`config.mk`:
```
export PLATFORM = ihp-sg13g2
export DESIGN_NAME = status_monitor
export DESIGN_NICKNAME = d
export VERILOG_FILES = /design/src/rtl/status_monitor.sv
export SDC_FILE = /design/constraint.sdc
export NUM_CORES = 1
export LEC_CHECK = 0
export BUFFER_PORTS_ARGS = -buffer_cell sg13g2_buf_2
export CORE_MARGIN = 25
export CORE_UTILIZATION = 40
export CTS_CLUSTER_DIAMETER = 80
export DETAILED_ROUTE_END_ITERATION = 12
export PLACE_DENSITY = 0.62
export SLEW_MARGIN = 30
export SYNTH_ARGS = -nofsm -noshare
export SYNTH_HDL_FRONTEND = slang
export SYNTH_SLANG_ARGS = --single-unit
```
`constraint.sdc`:
```
create_clock -name clk -period 1.6 [get_ports clk]
set_input_delay 0.32 -clock clk [delete_from_list [all_inputs] [get_ports clk]]
set_output_delay 0.32 -clock clk [all_outputs]
set_load 0.005 [all_outputs]
```
`src/rtl/status_monitor.sv`:
```
// Run monitor for the core's retired-status stream: counts R/I-type instructions and RUN cycles,
// and latches a sticky verdict (done, overflow fault or watchdog timeout) until the next start.
module status_monitor #(
  parameter int CNT_W      = 32,
  parameter int WDOG_W     = 16,
  parameter int WDOG_LIMIT = 1024
) (
  input  logic             clk,
  input  logic             reset,
  input  logic             i_start,
  input  logic [1:0]       i_status,
  input  logic             i_status_valid,
  output logic             o_busy,
  output logic             o_done,
  output logic             o_overflow,
  output logic             o_timeout,
  output logic [CNT_W-1:0] o_r_cnt,
  output logic [CNT_W-1:0] o_i_cnt,
  output logic [CNT_W-1:0] o_cycle_cnt,
  output logic [1:0]       o_last_status
);

  localparam logic [1:0] S_IDLE  = 2'd0;
  localparam logic [1:0] S_RUN   = 2'd1;
  localparam logic [1:0] S_DONE  = 2'd2;
  localparam logic [1:0] S_FAULT = 2'd3;

  localparam logic [1:0] ST_R_TYPE   = 2'd0;
  localparam logic [1:0] ST_I_TYPE   = 2'd1;
  localparam logic [1:0] ST_OVERFLOW = 2'd2;
  localparam logic [1:0] ST_END      = 2'd3;

  localparam logic [WDOG_W-1:0] WDOG_LAST = WDOG_W'(WDOG_LIMIT - 1);
  localparam logic [CNT_W-1:0]  CNT_MAX   = '1;
  localparam logic [CNT_W-1:0]  CNT_ONE   = CNT_W'(1);

  logic [1:0]        state_q, state_d;
  logic              busy_q, busy_d;
  logic              done_q, done_d;
  logic              overflow_q, overflow_d;
  logic              timeout_q, timeout_d;
  logic [CNT_W-1:0]  r_cnt_q, r_cnt_d;
  logic [CNT_W-1:0]  i_cnt_q, i_cnt_d;
  logic [CNT_W-1:0]  cycle_cnt_q, cycle_cnt_d;
  logic [WDOG_W-1:0] wdog_q, wdog_d;
  logic [1:0]        last_status_q, last_status_d;

  always_comb begin
    state_d       = state_q;
    busy_d        = busy_q;
    done_d        = done_q;
    overflow_d    = overflow_q;
    timeout_d     = timeout_q;
    r_cnt_d       = r_cnt_q;
    i_cnt_d       = i_cnt_q;
    cycle_cnt_d   = cycle_cnt_q;
    wdog_d        = wdog_q;
    last_status_d = last_status_q;

    case (state_q)
      S_RUN: begin
        cycle_cnt_d = (cycle_cnt_q == CNT_MAX) ? cycle_cnt_q : cycle_cnt_q + CNT_ONE;
        if (i_status_valid) begin
          // A valid status always feeds the watchdog, even on the cycle it would have expired.
          last_status_d = i_status;
          wdog_d        = '0;
          case (i_status)
            ST_R_TYPE: r_cnt_d = (r_cnt_q == CNT_MAX) ? r_cnt_q : r_cnt_q + CNT_ONE;
            ST_I_TYPE: i_cnt_d = (i_cnt_q == CNT_MAX) ? i_cnt_q : i_cnt_q + CNT_ONE;
            ST_OVERFLOW: begin
              state_d    = S_FAULT;
              busy_d     = 1'b0;
              overflow_d = 1'b1;
            end
            ST_END: begin
              state_d = S_DONE;
              busy_d  = 1'b0;
              done_d  = 1'b1;
            end
            default: ;
          endcase
        end else if (wdog_q == WDOG_LAST) begin
          state_d   = S_FAULT;
          busy_d    = 1'b0;
          timeout_d = 1'b1;
        end else begin
          wdog_d = wdog_q + WDOG_W'(1);
        end
      end
      default: begin
        // IDLE, DONE and FAULT all wait for a start; status traffic is ignored here.
        if (i_start) begin
          state_d       = S_RUN;
          busy_d        = 1'b1;
          done_d        = 1'b0;
          overflow_d    = 1'b0;
          timeout_d     = 1'b0;
          r_cnt_d       = '0;
          i_cnt_d       = '0;
          cycle_cnt_d   = '0;
          wdog_d        = '0;
          last_status_d = '0;
        end
      end
    endcase
  end

  always_ff @(posedge clk) begin
    if (reset) begin
      state_q       <= S_IDLE;
      busy_q        <= 1'b0;
      done_q        <= 1'b0;
      overflow_q    <= 1'b0;
      timeout_q     <= 1'b0;
      r_cnt_q       <= '0;
      i_cnt_q       <= '0;
      cycle_cnt_q   <= '0;
      wdog_q        <= '0;
      last_status_q <= '0;
    end else begin
      state_q       <= state_d;
      busy_q        <= busy_d;
      done_q        <= done_d;
      overflow_q    <= overflow_d;
      timeout_q     <= timeout_d;
      r_cnt_q       <= r_cnt_d;
      i_cnt_q       <= i_cnt_d;
      cycle_cnt_q   <= cycle_cnt_d;
      wdog_q        <= wdog_d;
      last_status_q <= last_status_d;
    end
  end

  assign o_busy        = busy_q;
  assign o_done        = done_q;
  assign o_overflow    = overflow_q;
  assign o_timeout     = timeout_q;
  assign o_r_cnt       = r_cnt_q;
  assign o_i_cnt       = i_cnt_q;
  assign o_cycle_cnt   = cycle_cnt_q;
  assign o_last_status = last_status_q;

endmodule

```
`ihp-sg13g2_excerpts/config.mk`:
```
# Some lines of ihp-sg13g2/config.mk
# A value set with ?= is a default, which the design's own settings replace.
export DONT_USE_CELLS += \
sg13g2_lgcp_1 \
sg13g2_sighold \
sg13g2_slgcp_1 \
sg13g2_dfrbp_2
export IO_PLACER_V ?= Metal2
export IO_PLACER_H ?= Metal3
export MIN_ROUTING_LAYER    ?= Metal2
export MAX_ROUTING_LAYER    ?= Metal5
```
`ihp-sg13g2_excerpts/tech.lef`:
```
# Some lines of ihp-sg13g2/lef/sg13g2_tech.lef
LAYER Metal2
  TYPE ROUTING ;
  DIRECTION VERTICAL ;
  PITCH 0.48 ;
  WIDTH 0.20 ;
END Metal2
LAYER Metal3
  TYPE ROUTING ;
  DIRECTION HORIZONTAL ;
  PITCH 0.42 ;
  WIDTH 0.20 ;
END Metal3
LAYER Metal4
  TYPE ROUTING ;
  DIRECTION VERTICAL ;
  PITCH 0.48 ;
  WIDTH 0.20 ;
END Metal4
LAYER Metal5
  TYPE ROUTING ;
  DIRECTION HORIZONTAL ;
  PITCH 0.42 ;
  WIDTH 0.20 ;
END Metal5
# Some lines of ihp-sg13g2/lef/sg13g2_stdcell.lef
SITE CoreSite
  CLASS CORE ;
  SIZE 0.48 BY 3.78 ;
END CoreSite
```
`ihp-sg13g2_excerpts/setRC.tcl`:
```
# Some lines of ihp-sg13g2/setRC.tcl
# kohm/um and pF/um, for estimates until the routed wires are extracted.
set_layer_rc -layer Metal2 -resistance 2.53519E-03 -capacitance 1.69121E-04
set_layer_rc -layer Metal3 -resistance 1.54329E-03 -capacitance 1.82832E-04
set_layer_rc -layer Metal4 -resistance 6.31424E-04 -capacitance 1.66454E-04
set_layer_rc -layer Metal5 -resistance 6.84051E-04 -capacitance 8.57431E-05
set_wire_rc -signal -resistance 2.07259E-03 -capacitance 1.73072E-04
set_wire_rc -clock -resistance 2.48603E-03 -capacitance 1.44812E-04
```
`ihp-sg13g2_excerpts/cells.lib`:
```
/* Excerpt of the cell library that the flow read, with its values unchanged. Cells: for some kinds
   of gate, the type with the most instances after synthesis (run 1). Some cells of the worst setup
   path after layout (run 1) are included. Some of that path's arcs have their delay table, with
   only the index points near the path's slews and loads. Of an arc's conditions, only those that
   set its delay on the path are kept. Further tables are examples, with their first few index
   points only. Everything else is left out. */
/* ihp-sg13g2/lib/sg13g2_stdcell_typ_1p20V_25C.lib */
library (sg13g2_stdcell_typ_1p20V_25C) {
  delay_model : table_lookup;
  capacitive_load_unit (1,pf);
  leakage_power_unit : "1pW";
  time_unit : "1ns";
  voltage_unit : "1V";
  nom_temperature : 25;
  nom_voltage : 1.2;
  operating_conditions (sg13g2_stdcell_typ_1p20V_25C) {
    process : 1;
    temperature : 25;
    voltage : 1.2;
  }
  lu_table_template (TIMING_DELAY_7x7ds1) {
    variable_1 : input_net_transition;
    variable_2 : total_output_net_capacitance;
  }
  power_lut_template (passive_POWER_7x1ds1) {
    variable_1 : input_transition_time;
  }
  cell (sg13g2_a21o_1) {
    area : 12.7008;
    pin (X) {
      direction : "output";
      function : "((A1*A2)+B1)";
      max_capacitance : 0.3;
      timing () {
        related_pin : "B1";
        timing_sense : positive_unate;
        timing_type : combinational;
        when : "(A1 * !A2)";
        cell_fall (TIMING_DELAY_7x7ds1) {
          index_1 ("0.0186, 0.0966");
          index_2 ("0.001, 0.0234");
          values ( \
            "0.0901402, 0.154753", \
            "0.12255, 0.187535" \
          );
        }
      }
    }
    pin (A1) {
      direction : "input";
      capacitance : 0.00271758;
    }
    pin (A2) {
      direction : "input";
      capacitance : 0.00280734;
    }
    pin (B1) {
      direction : "input";
      capacitance : 0.00263163;
    }
  }
  cell (sg13g2_a21oi_1) {
    area : 9.072;
    cell_leakage_power : 114.477;
    pin (Y) {
      direction : "output";
      function : "!((A1*A2)+B1)";
      max_capacitance : 0.3;
    }
    pin (A1) {
      direction : "input";
      capacitance : 0.00301392;
    }
    pin (A2) {
      direction : "input";
      capacitance : 0.00304949;
    }
    pin (B1) {
      direction : "input";
      capacitance : 0.00287829;
    }
  }
  cell (sg13g2_buf_4) {
    area : 14.5152;
    pin (X) {
      direction : "output";
      function : "A";
      max_capacitance : 1.2;
      timing () {
        related_pin : "A";
        timing_sense : positive_unate;
        timing_type : combinational;
        cell_rise (TIMING_DELAY_7x7ds1) {
          index_1 ("0.0186, 0.0966, 0.174");
          index_2 ("0.001, 0.0936");
          values ( \
            "0.0708627, 0.146472", \
            "0.112562, 0.189354", \
            "0.142069, 0.221334" \
          );
        }
      }
    }
    pin (A) {
      direction : "input";
      capacitance : 0.00370215;
    }
  }
  cell (sg13g2_dfrbpq_1) {
    area : 48.9888;
    cell_leakage_power : 510.516;
    pin (Q) {
      direction : "output";
      function : "IQ";
      max_capacitance : 0.3;
      timing () {
        related_pin : "CLK";
        timing_sense : non_unate;
        timing_type : rising_edge;
        cell_fall (TIMING_DELAY_7x7ds1) {
          index_1 ("0.0186, 0.0966, 0.174");
          index_2 ("0.001, 0.0234");
          values ( \
            "0.154285, 0.209118", \
            "0.191894, 0.246853", \
            "0.217177, 0.272107" \
          );
        }
      }
    }
    pin (CLK) {
      direction : "input";
      capacitance : 0.00276968;
      internal_power () {
        rise_power (passive_POWER_7x1ds1) {
          index_1 ("0.0186, 0.0966");
          values ( \
            "0.0110468, 0.0106605" \
          );
        }
      }
    }
    pin (D) {
      direction : "input";
      capacitance : 0.00141962;
    }
    pin (RESET_B) {
      direction : "input";
      capacitance : 0.00508666;
    }
    ff (IQ,IQN) {
      clear : "RESET_B'";
      clocked_on : "CLK";
      next_state : "D";
    }
  }
  cell (sg13g2_nand2b_1) {
    area : 9.072;
    pin (Y) {
      direction : "output";
      function : "!(!A_N*B)";
      max_capacitance : 0.3;
      timing () {
        related_pin : "A_N";
        timing_sense : positive_unate;
        timing_type : combinational;
        cell_rise (TIMING_DELAY_7x7ds1) {
          index_1 ("0.0186, 0.0966, 0.174");
          index_2 ("0.001, 0.0234");
          values ( \
            "0.0520899, 0.117563", \
            "0.0854411, 0.151485", \
            "0.106475, 0.173123" \
          );
        }
      }
    }
    pin (A_N) {
      direction : "input";
      capacitance : 0.00224218;
    }
    pin (B) {
      direction : "input";
      capacitance : 0.00302537;
    }
  }
  cell (sg13g2_nor4_2) {
    area : 21.7728;
    pin (Y) {
      direction : "output";
      function : "!(A+B+C+D)";
      max_capacitance : 0.6;
      timing () {
        related_pin : "B";
        timing_sense : negative_unate;
        timing_type : combinational;
        cell_rise (TIMING_DELAY_7x7ds1) {
          index_1 ("0.0186, 0.0966");
          index_2 ("0.001, 0.0468, 0.078");
          values ( \
            "0.106402, 0.381209, 0.565723", \
            "0.131772, 0.407908, 0.592791" \
          );
        }
      }
    }
    pin (A) {
      direction : "input";
      capacitance : 0.00575888;
    }
    pin (B) {
      direction : "input";
      capacitance : 0.00571716;
    }
    pin (C) {
      direction : "input";
      capacitance : 0.00567206;
    }
    pin (D) {
      direction : "input";
      capacitance : 0.00553397;
    }
  }
  cell (sg13g2_o21ai_1) {
    area : 9.072;
    cell_leakage_power : 126.64;
    pin (Y) {
      direction : "output";
      function : "!((A1+A2)*B1)";
      max_capacitance : 0.3;
    }
    pin (A1) {
      direction : "input";
      capacitance : 0.00337155;
    }
    pin (A2) {
      direction : "input";
      capacitance : 0.0033406;
    }
    pin (B1) {
      direction : "input";
      capacitance : 0.00320963;
    }
  }
  cell (sg13g2_or4_1) {
    area : 14.5152;
    pin (X) {
      direction : "output";
      function : "(A+B+C+D)";
      max_capacitance : 0.3;
      timing () {
        related_pin : "B";
        timing_sense : positive_unate;
        timing_type : combinational;
        cell_fall (TIMING_DELAY_7x7ds1) {
          index_1 ("0.0966, 0.174, 0.3294");
          index_2 ("0.001, 0.0234, 0.039");
          values ( \
            "0.207851, 0.294941, 0.336359", \
            "0.227657, 0.315357, 0.35701", \
            "0.258387, 0.349032, 0.391333" \
          );
        }
      }
    }
    pin (A) {
      direction : "input";
      capacitance : 0.00258785;
    }
    pin (B) {
      direction : "input";
      capacitance : 0.00249715;
    }
    pin (C) {
      direction : "input";
      capacitance : 0.00246439;
    }
    pin (D) {
      direction : "input";
      capacitance : 0.00238229;
    }
  }
}
```
# After elaboration in Yosys (flattened, before gate mapping)
# Index checks and enable logic that the tools add are counted.
[word_totals]
register_bits = 120
out_inout_bits = 102
word_cells = 87
[classes]
add_sub_neg = 4
n_eq_ne = 22
n_mux = 38
reduce_logical = 13
[op_table]
columns = ["operator", "count"]
rows = [
  ["32-bit 2-to-1 mux", 11],
  ["32-bit by 1-bit adder with 32-bit output (second input constant)", 3],
  ["32-bit == test (second input constant)", 3],
  ["16-bit 2-to-1 mux", 4],
  ["16-bit by 1-bit adder with 16-bit output (second input constant)", 1],
  ["16-bit by 10-bit == test with 1-bit output (second input constant)", 1],
  ["1-bit 2-to-1 mux", 15],
  ["3-bit AND reduction", 5],
  ["2-bit 2-to-1 mux", 7],
  ["2-bit != test (second input constant)", 6],
  ["3-bit != test (second input constant)", 3],
  ["2-bit by 1-bit != test with 1-bit output (second input constant)", 4],
  ["4-bit AND reduction", 2],
  ["2-bit AND reduction", 3],
  ["2-bit by 1-bit == test with 1-bit output (second input constant)", 2],
  ["2-bit == test (second input constant)", 2],
  ["4-bit by 2-bit != test with 1-bit output (second input constant)", 1],
  ["2-bit case mux with 2 select lines", 1],
  ["2-bit logical NOT", 1],
  ["2-bit nonzero test", 1],
  ["2-bit OR reduction", 1],
]

# Longest topological paths before layout
# Gate-level depths: netlist (run 1).
[logic_depth]
ltp_word = 5
depth_mapped = 11
mapped_depth_nobuf = 6

# Worst setup path after synthesis (run 1)
# No wires, ideal clock.
[synth_timing]
path_type = "register to register"
from = "register r_cnt_q[0], in the netlist o_r_cnt[0]"
to = "register r_cnt_q[24], in the netlist o_r_cnt[24]"
t_arrival_ns = 1.374
required_ns = 1.476
slack_ns = 0.102
stages_incl_launch_ff = 12
cell_sequence = "dfrbpq_1 -> buf_8 -> and3_1 -> buf_2 -> nand4_1 -> buf_2 -> nor4_2 -> or2_1 -> buf_8 -> buf_16 -> o21ai_1 -> a21oi_2"
[synth_between]
elab_chain_cells = 5
[synth_rtl]
columns = ["element", "line", "text"]
rows = [
  ["start, declared", "42", "logic [CNT_W-1:0] r_cnt_q, r_cnt_d;"],
  ["start signal, assigned", "126", "r_cnt_q <= r_cnt_d;"],
  ["32-bit by 1-bit adder with 32-bit output", "68", "ST_R_TYPE: r_cnt_d = (r_cnt_q == CNT_MAX) ? r_cnt_q : r_cnt_q + CNT_ONE;"],
  ["32-bit 2-to-1 mux", "68", ""],
  ["32-bit 2-to-1 mux", "67", "case (i_status)"],
  ["32-bit 2-to-1 mux", "63", "if (i_status_valid) begin"],
  ["32-bit 2-to-1 mux", "60", "case (state_q)"],
]
# Parallel ways exist; a longest one is shown, timed or not. The select of a mux whose other input is x is not followed.
# A chain may end at the register's enable or synchronous reset.

# Worst setup path in the final report (run 1)
[layout_timing]
from = "register state_q[1]"
to = "register cycle_cnt_q[8], in the netlist o_cycle_cnt[8]"
[layout_between]
elab_chain_cells = 3
[layout_rtl]
columns = ["element", "line", "text"]
rows = [
  ["start, declared", "37", "logic [1:0] state_q, state_d;"],
  ["start signal, assigned", "121", "state_q <= state_d;"],
  ["2-bit by 1-bit == test with 1-bit output (*)", "60", ""],
  ["2-bit != test (no source line) or 2-bit nonzero test (tied branches)", "n/a", ""],
  ["2-bit AND reduction (no source line)", "n/a", ""],
  ["end signal, assigned", "128", "cycle_cnt_q <= cycle_cnt_d;"],
  ["end, declared", "44", "logic [CNT_W-1:0] cycle_cnt_q, cycle_cnt_d;"],
]
# Mark *: on every way between the ends. The rest lies on a longest branch, timed or not.

# The excerpt's cells in the synthesized netlist (run 1)
[synth_cell_usage]
columns = ["cell_type", "count", "total_area_um2"]
rows = [
  ["dfrbpq_1", 120, 5878.7],
  ["a21oi_1", 116, 1052.4],
  ["o21ai_1", 102, 925.3],
  ["buf_4", 10, 145.2],
  ["nand2b_1", 8, 72.6],
  ["nor4_2", 6, 130.6],
  ["or4_1", 5, 72.6],
  ["a21o_1", 4, 50.8],
  ["types not in the excerpt (30)", 478, 4512.1],
  ["all cells", 849, 12840.2],
]

# Slew, load and delay along the final worst setup path (run 1)
# Loads are pin plus wire capacitance. Wire resistance can move a delay away from a plain table lookup.
[layout_launch]
path_type = "register to register"
launch_clock_arrival_ns = 0.3678
[layout_path_arcs]
columns = ["cell_type", "arc", "edges", "input_wire_delay_ns", "in_slew_ns", "output_load_pF", "cell_delay_ns"]
rows = [
  ["dfrbpq_1", "CLK to Q", "rise to fall", 0.0000, 0.0233, 0.0169, 0.1953],
  ["nand2b_2", "A_N to Y", "fall to fall", 0.0001, 0.0597, 0.0289, 0.1676],
  ["or4_1", "B to X", "fall to fall", 0.0006, 0.1051, 0.0088, 0.2402],
  ["nor4_2", "B to Y", "fall to rise", 0.0001, 0.0587, 0.0214, 0.2420],
  ["buf_1", "A to X", "rise to rise", 0.0002, 0.2326, 0.0042, 0.1245],
  ["nand2b_1", "A_N to Y", "rise to rise", 0.0000, 0.0350, 0.0179, 0.1084],
  ["buf_4", "A to X", "rise to rise", 0.0001, 0.0899, 0.0533, 0.1517],
  ["nor3_1", "B to Y", "rise to fall", 0.0017, 0.0691, 0.0038, 0.0534],
  ["a21o_1", "B1 to X", "fall to fall", 0.0000, 0.0366, 0.0029, 0.1030],
]
[layout_path_end]
t_arrival_ns = 1.7569
required_ns = 1.8512
slack_ns = 0.0943

==> flow_metrics.env, run 1 <==
export IMPL_status="finished, violations left"
export IMPL_violations="fanout limit"
export IMPL_overflow=0
export IMPL_cts_buffer_depth=3
export IMPL_cp_end_kind="flop"
export IMPL_finClkSkew_ns=0.005872
export IMPL_synth_seq_cells=120
export IMPL_critPathBufInv=2
export IMPL_grt_util_all_layers_pct=7.536
export IMPL_die_h_microns=229.2
export IMPL_dpl_cell_count=1139
export IMPL_ant_nets=0
export IMPL_io_pins=108
export IMPL_die_x_microns=229.2
export IMPL_setup_violations=0
export IMPL_yosys_warnings=1
export IMPL_htree_levels=5
export IMPL_area_growth_synth_to_final_pct=29.43
export IMPL_ys_seq_area_share_pct=45.78
export IMPL_pwr_share_clk_pct=48.6
export IMPL_viasPerCell=5.819
export IMPL_num_tap_cells=0
export IMPL_cp_max_fo=8
export IMPL_fmax_mhz=664.1
export IMPL_numCtsBuffers=49
export IMPL_avgSynthCellArea_sq_um=15.12
export IMPL_cts_tree="built"
export IMPL_drv_fanout=1
export IMPL_wl_per_cell_microns=24.42
export IMPL_slowest_stage="or4_1"
export IMPL_cts_reportedPaths_clkPinSlew_ns=0.02
export IMPL_setup_worst_path_start_class="flop"
export IMPL_rows=47
export IMPL_antenna_cells=0
export IMPL_max_slew_margin_pct=86.35
export IMPL_p_leak_nw=1022
export IMPL_fp_dieArea_sq_um=52520
export IMPL_report_final_slew_viol_count=0
export IMPL_fillCellCount=1884
export IMPL_critPathArrivalTime_ns=1.76
export IMPL_min_period_ns=1.506
export IMPL_clock_sinks=120
export IMPL_synthFlopType="dfrbpq_1"
export IMPL_placed_area_sq_um=14960
export IMPL_routabilityCongestion=0.5314
export IMPL_syn_cell_area_sq_um=12840
export IMPL_start_util_pct=40.48
export IMPL_fin_cells=1205
export IMPL_wirelength_microns=29430
export IMPL_insertion_delay_ns=0.37
export IMPL_power_frac_seq_pct=47.8
export IMPL_cp_top_family="simple AND/OR/NAND/NOR gates"
export IMPL_power_internal_mw=7.139
export IMPL_nets=1205
export IMPL_grt_max_degree=17
export IMPL_drc=0
export IMPL_postCtsHoldBufs=0
export IMPL_cap_viol_max_count=0
export IMPL_holdWs_ns=0.1271
export IMPL_dpl_hpwl_microns=22710
export IMPL_via_count=7012
export IMPL_cts_root_buf="buf_8"
export IMPL_path_class="flop to flop"
export IMPL_drive_gt1_share_pct=16.35
export IMPL_combPwrFrac_pct=3.6
export IMPL_synthCells=849
export IMPL_hold_path_class="input pin to flop"
export IMPL_first_global_vias=7109
export IMPL_final_area_sq_um=16620
export IMPL_ir_drop_mv=9.525
export IMPL_switchingPower_mw=1.421
export IMPL_p_per_area_nw_per_um2=515.1
export IMPL_sw_frac_of_total_pct=16.59
export IMPL_path_cells="nand2b_2 > or4_1 > nor4_2 > buf_1 > nand2b_1 > buf_4 > nor3_1 > a21o_1"
export IMPL_hold_viol=0
export IMPL_utilization_pct=52.39
export IMPL_antenna_found_initial=0
export IMPL_ys_types=38
export IMPL_coreArea_sq_um=31720
export IMPL_cp_slowest_stage_delay_ns=0.24
export IMPL_port_buffers=107
export IMPL_grt_first_pass_wirelength_microns=45950
export IMPL_drt_iter0_drc=318
export IMPL_period_share_pct=94.11
export IMPL_setup_tns_ns=0
export IMPL_tightest_slew_ns=0.3422
export IMPL_drt_first_pass_iters=5
export IMPL_crit_required_ns=1.85
-- cell families (layout without fill, tap and decap cells) --
group                  count (synthesis)  after routing  synth area share [%]
AND/OR/NAND/NOR                      374            374                 27.78
AO/OA/AOI/OAI                        237            237                 17.29
flip-flops                           120            120                 45.78
buffers and inverters                100            337                 7.079
XOR/XNOR                              14             14                 1.583
multiplexers                           3              3                0.4239
other                                  1            120               0.05652
-- sequential cells by signal (all words and copies together) (netlist names) --
signal,count
wdog_q,16
o_busy,1
o_last_status,2
state_q,2
o_timeout,1
o_cycle_cnt,32
o_r_cnt,32
o_i_cnt,32
o_overflow,1
o_done,1
-- cells in the mapped netlist (8+ instances only) --
library cell	number	area share [%]
a21oi_1	116	8.2
nand3_1	38	2.7
nand3b_1	20	2.0
buf_2	11	0.78
or2_1	13	0.92
nand4_1	38	3.2
o21ai_1	102	7.2
buf_4	10	1.1
buf_1	35	2.0
nand2_1	54	3.1
dfrbpq_1	120	46
nor2b_1	14	0.99
nand2b_1	8	0.57
nor2_1	82	4.6
and2_1	28	2.0
and3_1	12	1.2
and4_1	12	1.4
nor3_1	27	1.9
inv_1	37	1.6
-- cell type report --
type	count	area [sq um]	share of cell area, %
tie cells	120	870.9	5.240
repair buffers	243	2045	12.30
clock inverters	8	43.55	0.2620
flip-flops and latches	120	5879	35.37
inverters	37	201.4	1.212
clock buffers	49	1504	9.050
multi-input cells	628	6076	36.56
-- timing repair --
item / 4_1_cts / 5_1_grt
gates resized for setup: 0 / 12
gates cloned: 0 / 0
pin swaps: 1 / 3
setup endpoints to repair: 1 / 74
setup buffers: 3 / 6
-- metal layers --
metal | track usage (%) | routed length, microns | vias up
Metal1 | - | - | 3681
Metal2 | 18.72 | 15370 | 3199
Metal3 | 12.10 | 13310 | 130
Metal4 | 0 | 731 | 2
Metal5 | 0 | 18 | -
-- metrics by stage --
step / setup slack, ns / total power [mW]
after global placement: 0.06089 / 4.422
final: 0.09426 / 8.561
after global routing: -0.03237 / 8.829
after CTS: 0.01532 / 8.603
after floorplan: 0.1021 / 4.343
after detailed placement: 0.02154 / 4.421
-- power groups by stage --
stage,Clock [mW],Combinational [mW],Sequential (mW)
after global placement,0,0.303,4.12
final,4.16,0.312,4.09
after detailed placement,0,0.303,4.12
after CTS,4.21,0.305,4.09
after global routing,4.39,0.354,4.09
after floorplan,0,0.226,4.12
-- cells in the final DEF, fill, tap and decap left out, types with 13 or more instances in the layout --
master	count
nand3b_1	20
tiehi	120
and2_1	28
dfrbpq_1	120
buf_16	16
nand2_1	53
nand4_1	38
a21oi_1	116
o21ai_1	102
nor3_1	27
nor2_1	81
buf_1	116
nand3_1	38
buf_2	121
inv_1	45
nor2b_1	13
buf_8	35
-- final timing paths --
path,cells past startpoint,start,slack [ns],endpoint
worst max-delay path,8,state_q[1],0.09,o_cycle_cnt[8]
worst min-delay path,2,reset,0.13,o_i_cnt[30]
worst max register to register,8,state_q[1],0.09,o_cycle_cnt[8]
worst min register to register,2,o_done,0.28,o_done
Note: power is estimated with default switching activity, not from simulation.
==> run 2, diff against run 1 <==
- CORE_MARGIN: 25 -> unset
- CORE_UTILIZATION: 40 -> 28
- PLACE_DENSITY: 0.62 -> 0.46
==> run 2 against run 1 <==
  * The flow still finishes with violations (fanout limit)
  * Worst hold slack gained 0.0022 ns
  * Clock skew decreased by 0.0011 ns
  * Total power up 0.63%
  * Clock-buffer cell count stayed put
  * Register-to-register slack about the same
  * Final cell count increased by 1.3%
  * Sequential share of layout area decreased by 0.31 points
  * Wire length grew 5.2%
  * Final area rose by 0.90%
  * Core utilization down 15 points
  * Largest power group unchanged
  * Highest routed layer unchanged
==> flow_metrics.env, run 2 (synthesis gave the netlist of run 1 again) <==
export IMPL_port_buffers=107
export IMPL_p_per_area_nw_per_um2=513.7
export IMPL_fp_dieArea_sq_um=62070
export IMPL_wl_per_cell_microns=25.35
export IMPL_cap_viol_max_count=0
export IMPL_hold_path_class="input pin to flop"
export IMPL_overflow=0
export IMPL_clock_sinks=120
export IMPL_drt_first_pass_iters=4
export IMPL_multiInputGateArea_sq_um=6071
export IMPL_fmax_mhz=670.0
export IMPL_io_pins=108
export IMPL_layout_commonest_cell="buf_1"
export IMPL_routabilityCongestion=0.4807
export IMPL_postCtsHoldBufs=0
export IMPL_status="finished, violations left"
export IMPL_start_util_pct=28.40
export IMPL_hold_viol=0
export IMPL_setup_worst_path_start_class="flop"
export IMPL_rows=56
export IMPL_drv_fanout=1
export IMPL_register_area_sq_um=5879
export IMPL_placed_area_sq_um=15080
export IMPL_violations="fanout limit"
export IMPL_wl_metal4_microns=424
export IMPL_via_count=6971
export IMPL_grt_first_pass_wirelength_microns=48430
export IMPL_p_leak_nw=1835
export IMPL_setup_tns_ns=0
export IMPL_finClkSkew_ns=0.004736
export IMPL_drc=0
export IMPL_drt_iter0_drc=367
export IMPL_drive_gt1_share_pct=16.46
export IMPL_cp_max_fo=7
export IMPL_fillCellCount=3009
export IMPL_insertion_delay_ns=0.37
export IMPL_power_mw=8.614
export IMPL_htree_levels=5
export IMPL_setup_violations=0
export IMPL_ir_drop_mv=7.719
export IMPL_cts_root_buf="buf_8"
export IMPL_antenna_cells=0
export IMPL_die_h_microns=249.1
export IMPL_period_share_pct=93.28
export IMPL_path_class="flop to flop"
export IMPL_viasPerCell=5.709
export IMPL_rsz0062_at_grt="yes"
export IMPL_cts_buffer_depth=3
export IMPL_die_x_microns=249.1
export IMPL_area_growth_synth_to_final_pct=30.59
export IMPL_cts_reportedPaths_clkPinSlew_ns=0.02
export IMPL_grt_max_degree=17
export IMPL_dpl_hpwl_microns=23860
export IMPL_num_tap_cells=0
export IMPL_tightest_slew_ns=0.3895
export IMPL_report_final_slew_viol_count=0
export IMPL_cp_end_kind="flop"
export IMPL_holdWs_ns=0.1293
export IMPL_final_area_sq_um=16770
export IMPL_final_cell_mix="127 x buf_1, 124 x buf_2, 120 x dfrbpq_1, 120 x tiehi, 116 x a21oi_1"
export IMPL_cts_tree="built"
export IMPL_max_slew_margin_pct=84.47
export IMPL_first_global_vias=7254
export IMPL_min_period_ns=1.493
export IMPL_crit_required_ns=1.83
export IMPL_ant_nets=0
export IMPL_nets=1221
export IMPL_critPathArrivalTime_ns=1.72
export IMPL_numCtsBuffers=49
export IMPL_grt_util_all_layers_pct=6.717
export IMPL_routedLengthmetal2_microns=16060
export IMPL_coreArea_sq_um=45210
export IMPL_utilization_pct=37.09
export IMPL_wirelength_microns=30960
export IMPL_antenna_found_initial=0
export IMPL_wl_metal3_microns=14450
==> run 2: cell types whose count changed in the layout (fill, tap and decap cells not counted) <==
| cell | delta |
|---|---|
| buf_1 | +11 |
| buf_2 | +3 |
| nand2_1 | -1 |
| nand2b_2 | -1 |
| nor2_2 | -1 |
| nand2b_1 | +1 |
| nand2_2 | +1 |
| buf_8 | +2 |
| nor2_1 | +1 |
==> run 2: layout make-up <==
type                       count  share of cell area (%)
clock inverter                 8                  0.2597
inverter                      37                   1.201
multi-input combinational    628                   36.20
tie                          120                   5.194
sequential                   120                   35.06
clock buffer                  49                   8.970
timing repair buffer         259                   13.11
==> run 2: routing by layer <==
layer / global-route usage [%] / up-vias / share of wire, %
Metal1: - / 3729 / -
Metal2: 15.89 / 3131 / 52
Metal3: 11.39 / 108 / 47
Metal4: 0 / 3 / 1.4
Metal5: 0 / - / 0.065
==> run 2: final timing paths <==
kind              depth (start not counted)         endpoint  slack (ns)   startpoint
setup / recovery                          8  o_cycle_cnt[28]        0.11   state_q[1]
hold / removal                            2       state_q[0]        0.13  i_status[0]
setup reg to reg                          8  o_cycle_cnt[28]        0.11   state_q[1]
hold reg to reg                           2        wdog_q[5]        0.30    wdog_q[5]
==> run 2: through the flow <==
stage          setup slack (ns)  instances
6_report                 0.1074       1221
5_1_grt               -0.003266       1221
4_1_cts                 0.03571       1213
3_5_place_dp           -0.08392       1153
3_3_place_gp           -0.01342       1153
2_1_floorplan            0.1021        968
==> run 2: what timing repair did <==
item,4_1_cts,5_1_grt
hold endpoints to repair,0,0
setup endpoints to repair,17,66
setup buffers,3,8
pin swaps,0,2
resized for setup,1,10
==> run 2: critical path, stage by stage, from the launching register on <==
cell      delay (ns)
dfrbpq_1        0.20
nand2b_1        0.11
buf_4           0.09
or4_1           0.22
nor4_2          0.23
or2_2           0.19
buf_4           0.13
a22oi_1         0.08
o21ai_1         0.10
==> run 2: power by group <==
part           switching (mW)  internal (mW)  total [mW]
registers             0.00655           4.08        4.09
clock network            1.22           2.97        4.20
logic                   0.234         0.0951       0.330
total                    1.46           7.15        8.61
==> run 3, diff against run 2 <==
- BUFFER_PORTS_ARGS: -buffer_cell sg13g2_buf_2 -> -buffer_cell sg13g2_buf_4
- CTS_BUF_LIST: unset -> sg13g2_buf_8
- PLACE_DENSITY: 0.46 -> 0.49
==> run 3 against run 2 <==
  * The run still ends with fanout limit unresolved
  * Critical path type unchanged
  * Combinational power hardly changed
  * Sequential share of layout area is 0.48 points lower
  * Worst hold slack better by 0.051 ns
  * Final cell count is 0.41% higher
  * Worst setup slack hardly changed
==> flow_metrics.env, run 3 (synthesis gave the netlist of run 1 again) <==
export IMPL_hold_depth=2
export IMPL_status="finished, violations left"
export IMPL_tightest_slew_ns=0.3739
export IMPL_utilization_pct=37.60
export IMPL_wl_metal3_microns=14090
export IMPL_hold_viol=0
export IMPL_combPwrFrac_pct=4.2
export IMPL_setup_violations=0
export IMPL_via_count=7041
export IMPL_pwr_share_clk_pct=43.1
export IMPL_cts_reportedPaths_clkPinSlew_ns=0.02
export IMPL_io_pins=108
export IMPL_reg2reg_to="o_i_cnt[16]"
export IMPL_die_h_microns=249.1
export IMPL_antenna_cells=0
export IMPL_routedLengthmetal2_microns=16300
export IMPL_rows=56
export IMPL_cp_max_fo=6
export IMPL_ir_drop_mv=5.931
export IMPL_final_cell_mix="136 x buf_1, 120 x dfrbpq_1, 120 x tiehi"
export IMPL_nets=1226
export IMPL_crit_required_ns=1.78
export IMPL_wl_per_cell_microns=25.27
export IMPL_hold_path_class="input pin to flop"
export IMPL_drive_gt1_share_pct=15.99
export IMPL_min_period_ns=1.493
export IMPL_dpl_hpwl_microns=24020
export IMPL_numCtsBuffers=49
export IMPL_finClkSkew_ns=0.004753
export IMPL_area_growth_synth_to_final_pct=32.39
export IMPL_coreArea_sq_um=45210
export IMPL_overflow=0
export IMPL_grt_max_degree=17
export IMPL_grt_util_all_layers_pct=6.664
export IMPL_antenna_found_initial=0
export IMPL_wl_metal4_microns=586
export IMPL_setup_ws_ns=0.1075
export IMPL_rsz0062_at_grt="yes"
export IMPL_power_internal_mw=6.424
export IMPL_layout_commonest_cell="buf_1"
export IMPL_path_class="flop to flop"
export IMPL_port_buffers=107
export IMPL_cp_end_kind="flop"
export IMPL_p_per_area_nw_per_um2=456.2
export IMPL_wirelength_microns=30980
export IMPL_drt_iter0_drc=305
export IMPL_insertion_delay_ns=0.30
export IMPL_routed_top_layer="Metal4"
export IMPL_routabilityCongestion=0.4746
export IMPL_crit_path_start="o_i_cnt[3]"
export IMPL_fp_dieArea_sq_um=62070
export IMPL_first_global_vias=7093
export IMPL_setup_tns_ns=0
export IMPL_place_ws_ns=-0.01376
export IMPL_sw_frac_of_total_pct=17.14
export IMPL_power_mw=7.755
export IMPL_violations="fanout limit"
export IMPL_postCtsHoldBufs=0
export IMPL_setup_worst_path_start_class="flop"
export IMPL_cts_buffer_depth=3
export IMPL_start_util_pct=28.40
export IMPL_grt_first_pass_wirelength_microns=47990
export IMPL_cap_viol_max_count=0
export IMPL_drc=0
export IMPL_ant_nets=0
export IMPL_clock_sinks=120
export IMPL_reg2regPathDepth=8
export IMPL_max_slew_margin_pct=85.09
export IMPL_r2r_start="o_i_cnt[3]"
export IMPL_p_leak_nw=1834
export IMPL_cts_root_buf="buf_8"
export IMPL_die_x_microns=249.1
export IMPL_cts_tree="built"
export IMPL_critPathArrivalTime_ns=1.67
export IMPL_reg2reg_slack_ns=0.11
export IMPL_fmax_mhz=670.0
export IMPL_power_frac_seq_pct=52.7
export IMPL_htree_levels=5
export IMPL_viasPerCell=5.743
export IMPL_drv_fanout=1
export IMPL_num_tap_cells=0
export IMPL_report_final_slew_viol_count=0
export IMPL_drt_first_pass_iters=4
export IMPL_cp_endpoint="o_i_cnt[16]"
export IMPL_period_share_pct=93.28
export IMPL_switchingPower_mw=1.329
==> run 3: cell count changes in the layout (fill, tap and decap cells not counted) <==
cell | previous run | this run
or2_1 | 11 | 13
and2_2 | 0 | 1
buf_8 | 37 | 50
or2_2 | 2 | 0
and2_1 | 28 | 27
nand2b_2 | 0 | 1
nand2b_1 | 8 | 7
buf_2 | 124 | 14
buf_4 | 4 | 113
buf_1 | 127 | 136
nand2_1 | 52 | 53
buf_16 | 16 | 0
nand2_2 | 2 | 1
==> run 3: how the worst min path moves through the flow <==
stage | startpoint | endpoint | slack, ns
after floorplan | o_done | o_done | 0.27
after global placement | wdog_q[5] | wdog_q[5] | 0.30
after detailed placement | o_r_cnt[31] | o_r_cnt[31] | 0.29
after CTS | i_status[0] | state_q[0] | 0.16
after global routing | i_status[0] | state_q[0] | 0.16
final | i_status[0] | state_q[0] | 0.18
==> run 3: per-stage QoR <==
step	hold slack [ns]	cells	instance area, sq um
final	0.1802	1226	17000
after global routing	0.1571	1226	17000
after CTS	0.1571	1219	16890
after detailed placement	0.2935	1162	15690
after global placement	0.2980	1162	15690
after floorplan	0.2693	968	13700
==> run 3: per-layer routing <==
metal / global-route usage [%] / vias up
Metal5: 0 / -
Metal4: 0 / 0
Metal3: 10.91 / 99
Metal2: 16.26 / 3213
Metal1: - / 3729
==> run 3: what timing repair did <==
item / in CTS / in global routing
gates resized for setup: 1 / 12
setup buffers: 0 / 7
hold endpoints to repair: 0 / 0
pin swaps: 0 / 5
endpoints found under the setup margin: 7 / 76
gates cloned: 0 / 0
==> run 3: power groups by stage <==
stage	registers, mW	logic (mW)	clock network (mW)
floorplan	4.12	0.226	0
global placement	4.12	0.323	0
detailed placement	4.12	0.321	0
CTS	4.09	0.323	3.41
global route	4.09	0.372	3.58
finish	4.09	0.328	3.34
==> run 3: area by class of cell <==
type	instances	area, sq um
Clock buffer	49	1156
Clock inverter	8	43.55
Fill cell	2970	28220
Inverter	37	201.4
Multi-Input combinational cell	628	6071
Sequential cell	120	5879
Tie cell	120	870.9
Timing Repair Buffer	264	2778
==> run 3: worst max-delay path, cell delays in order (launching register included) <==
cell and delay [ns]:
dfrbpq_1 0.18, and4_1 0.18, nand4_1 0.19, buf_1 0.15, nor3_2 0.19, a21oi_2 0.17, buf_2 0.13, a22oi_1 0.10
a21oi_1 0.08
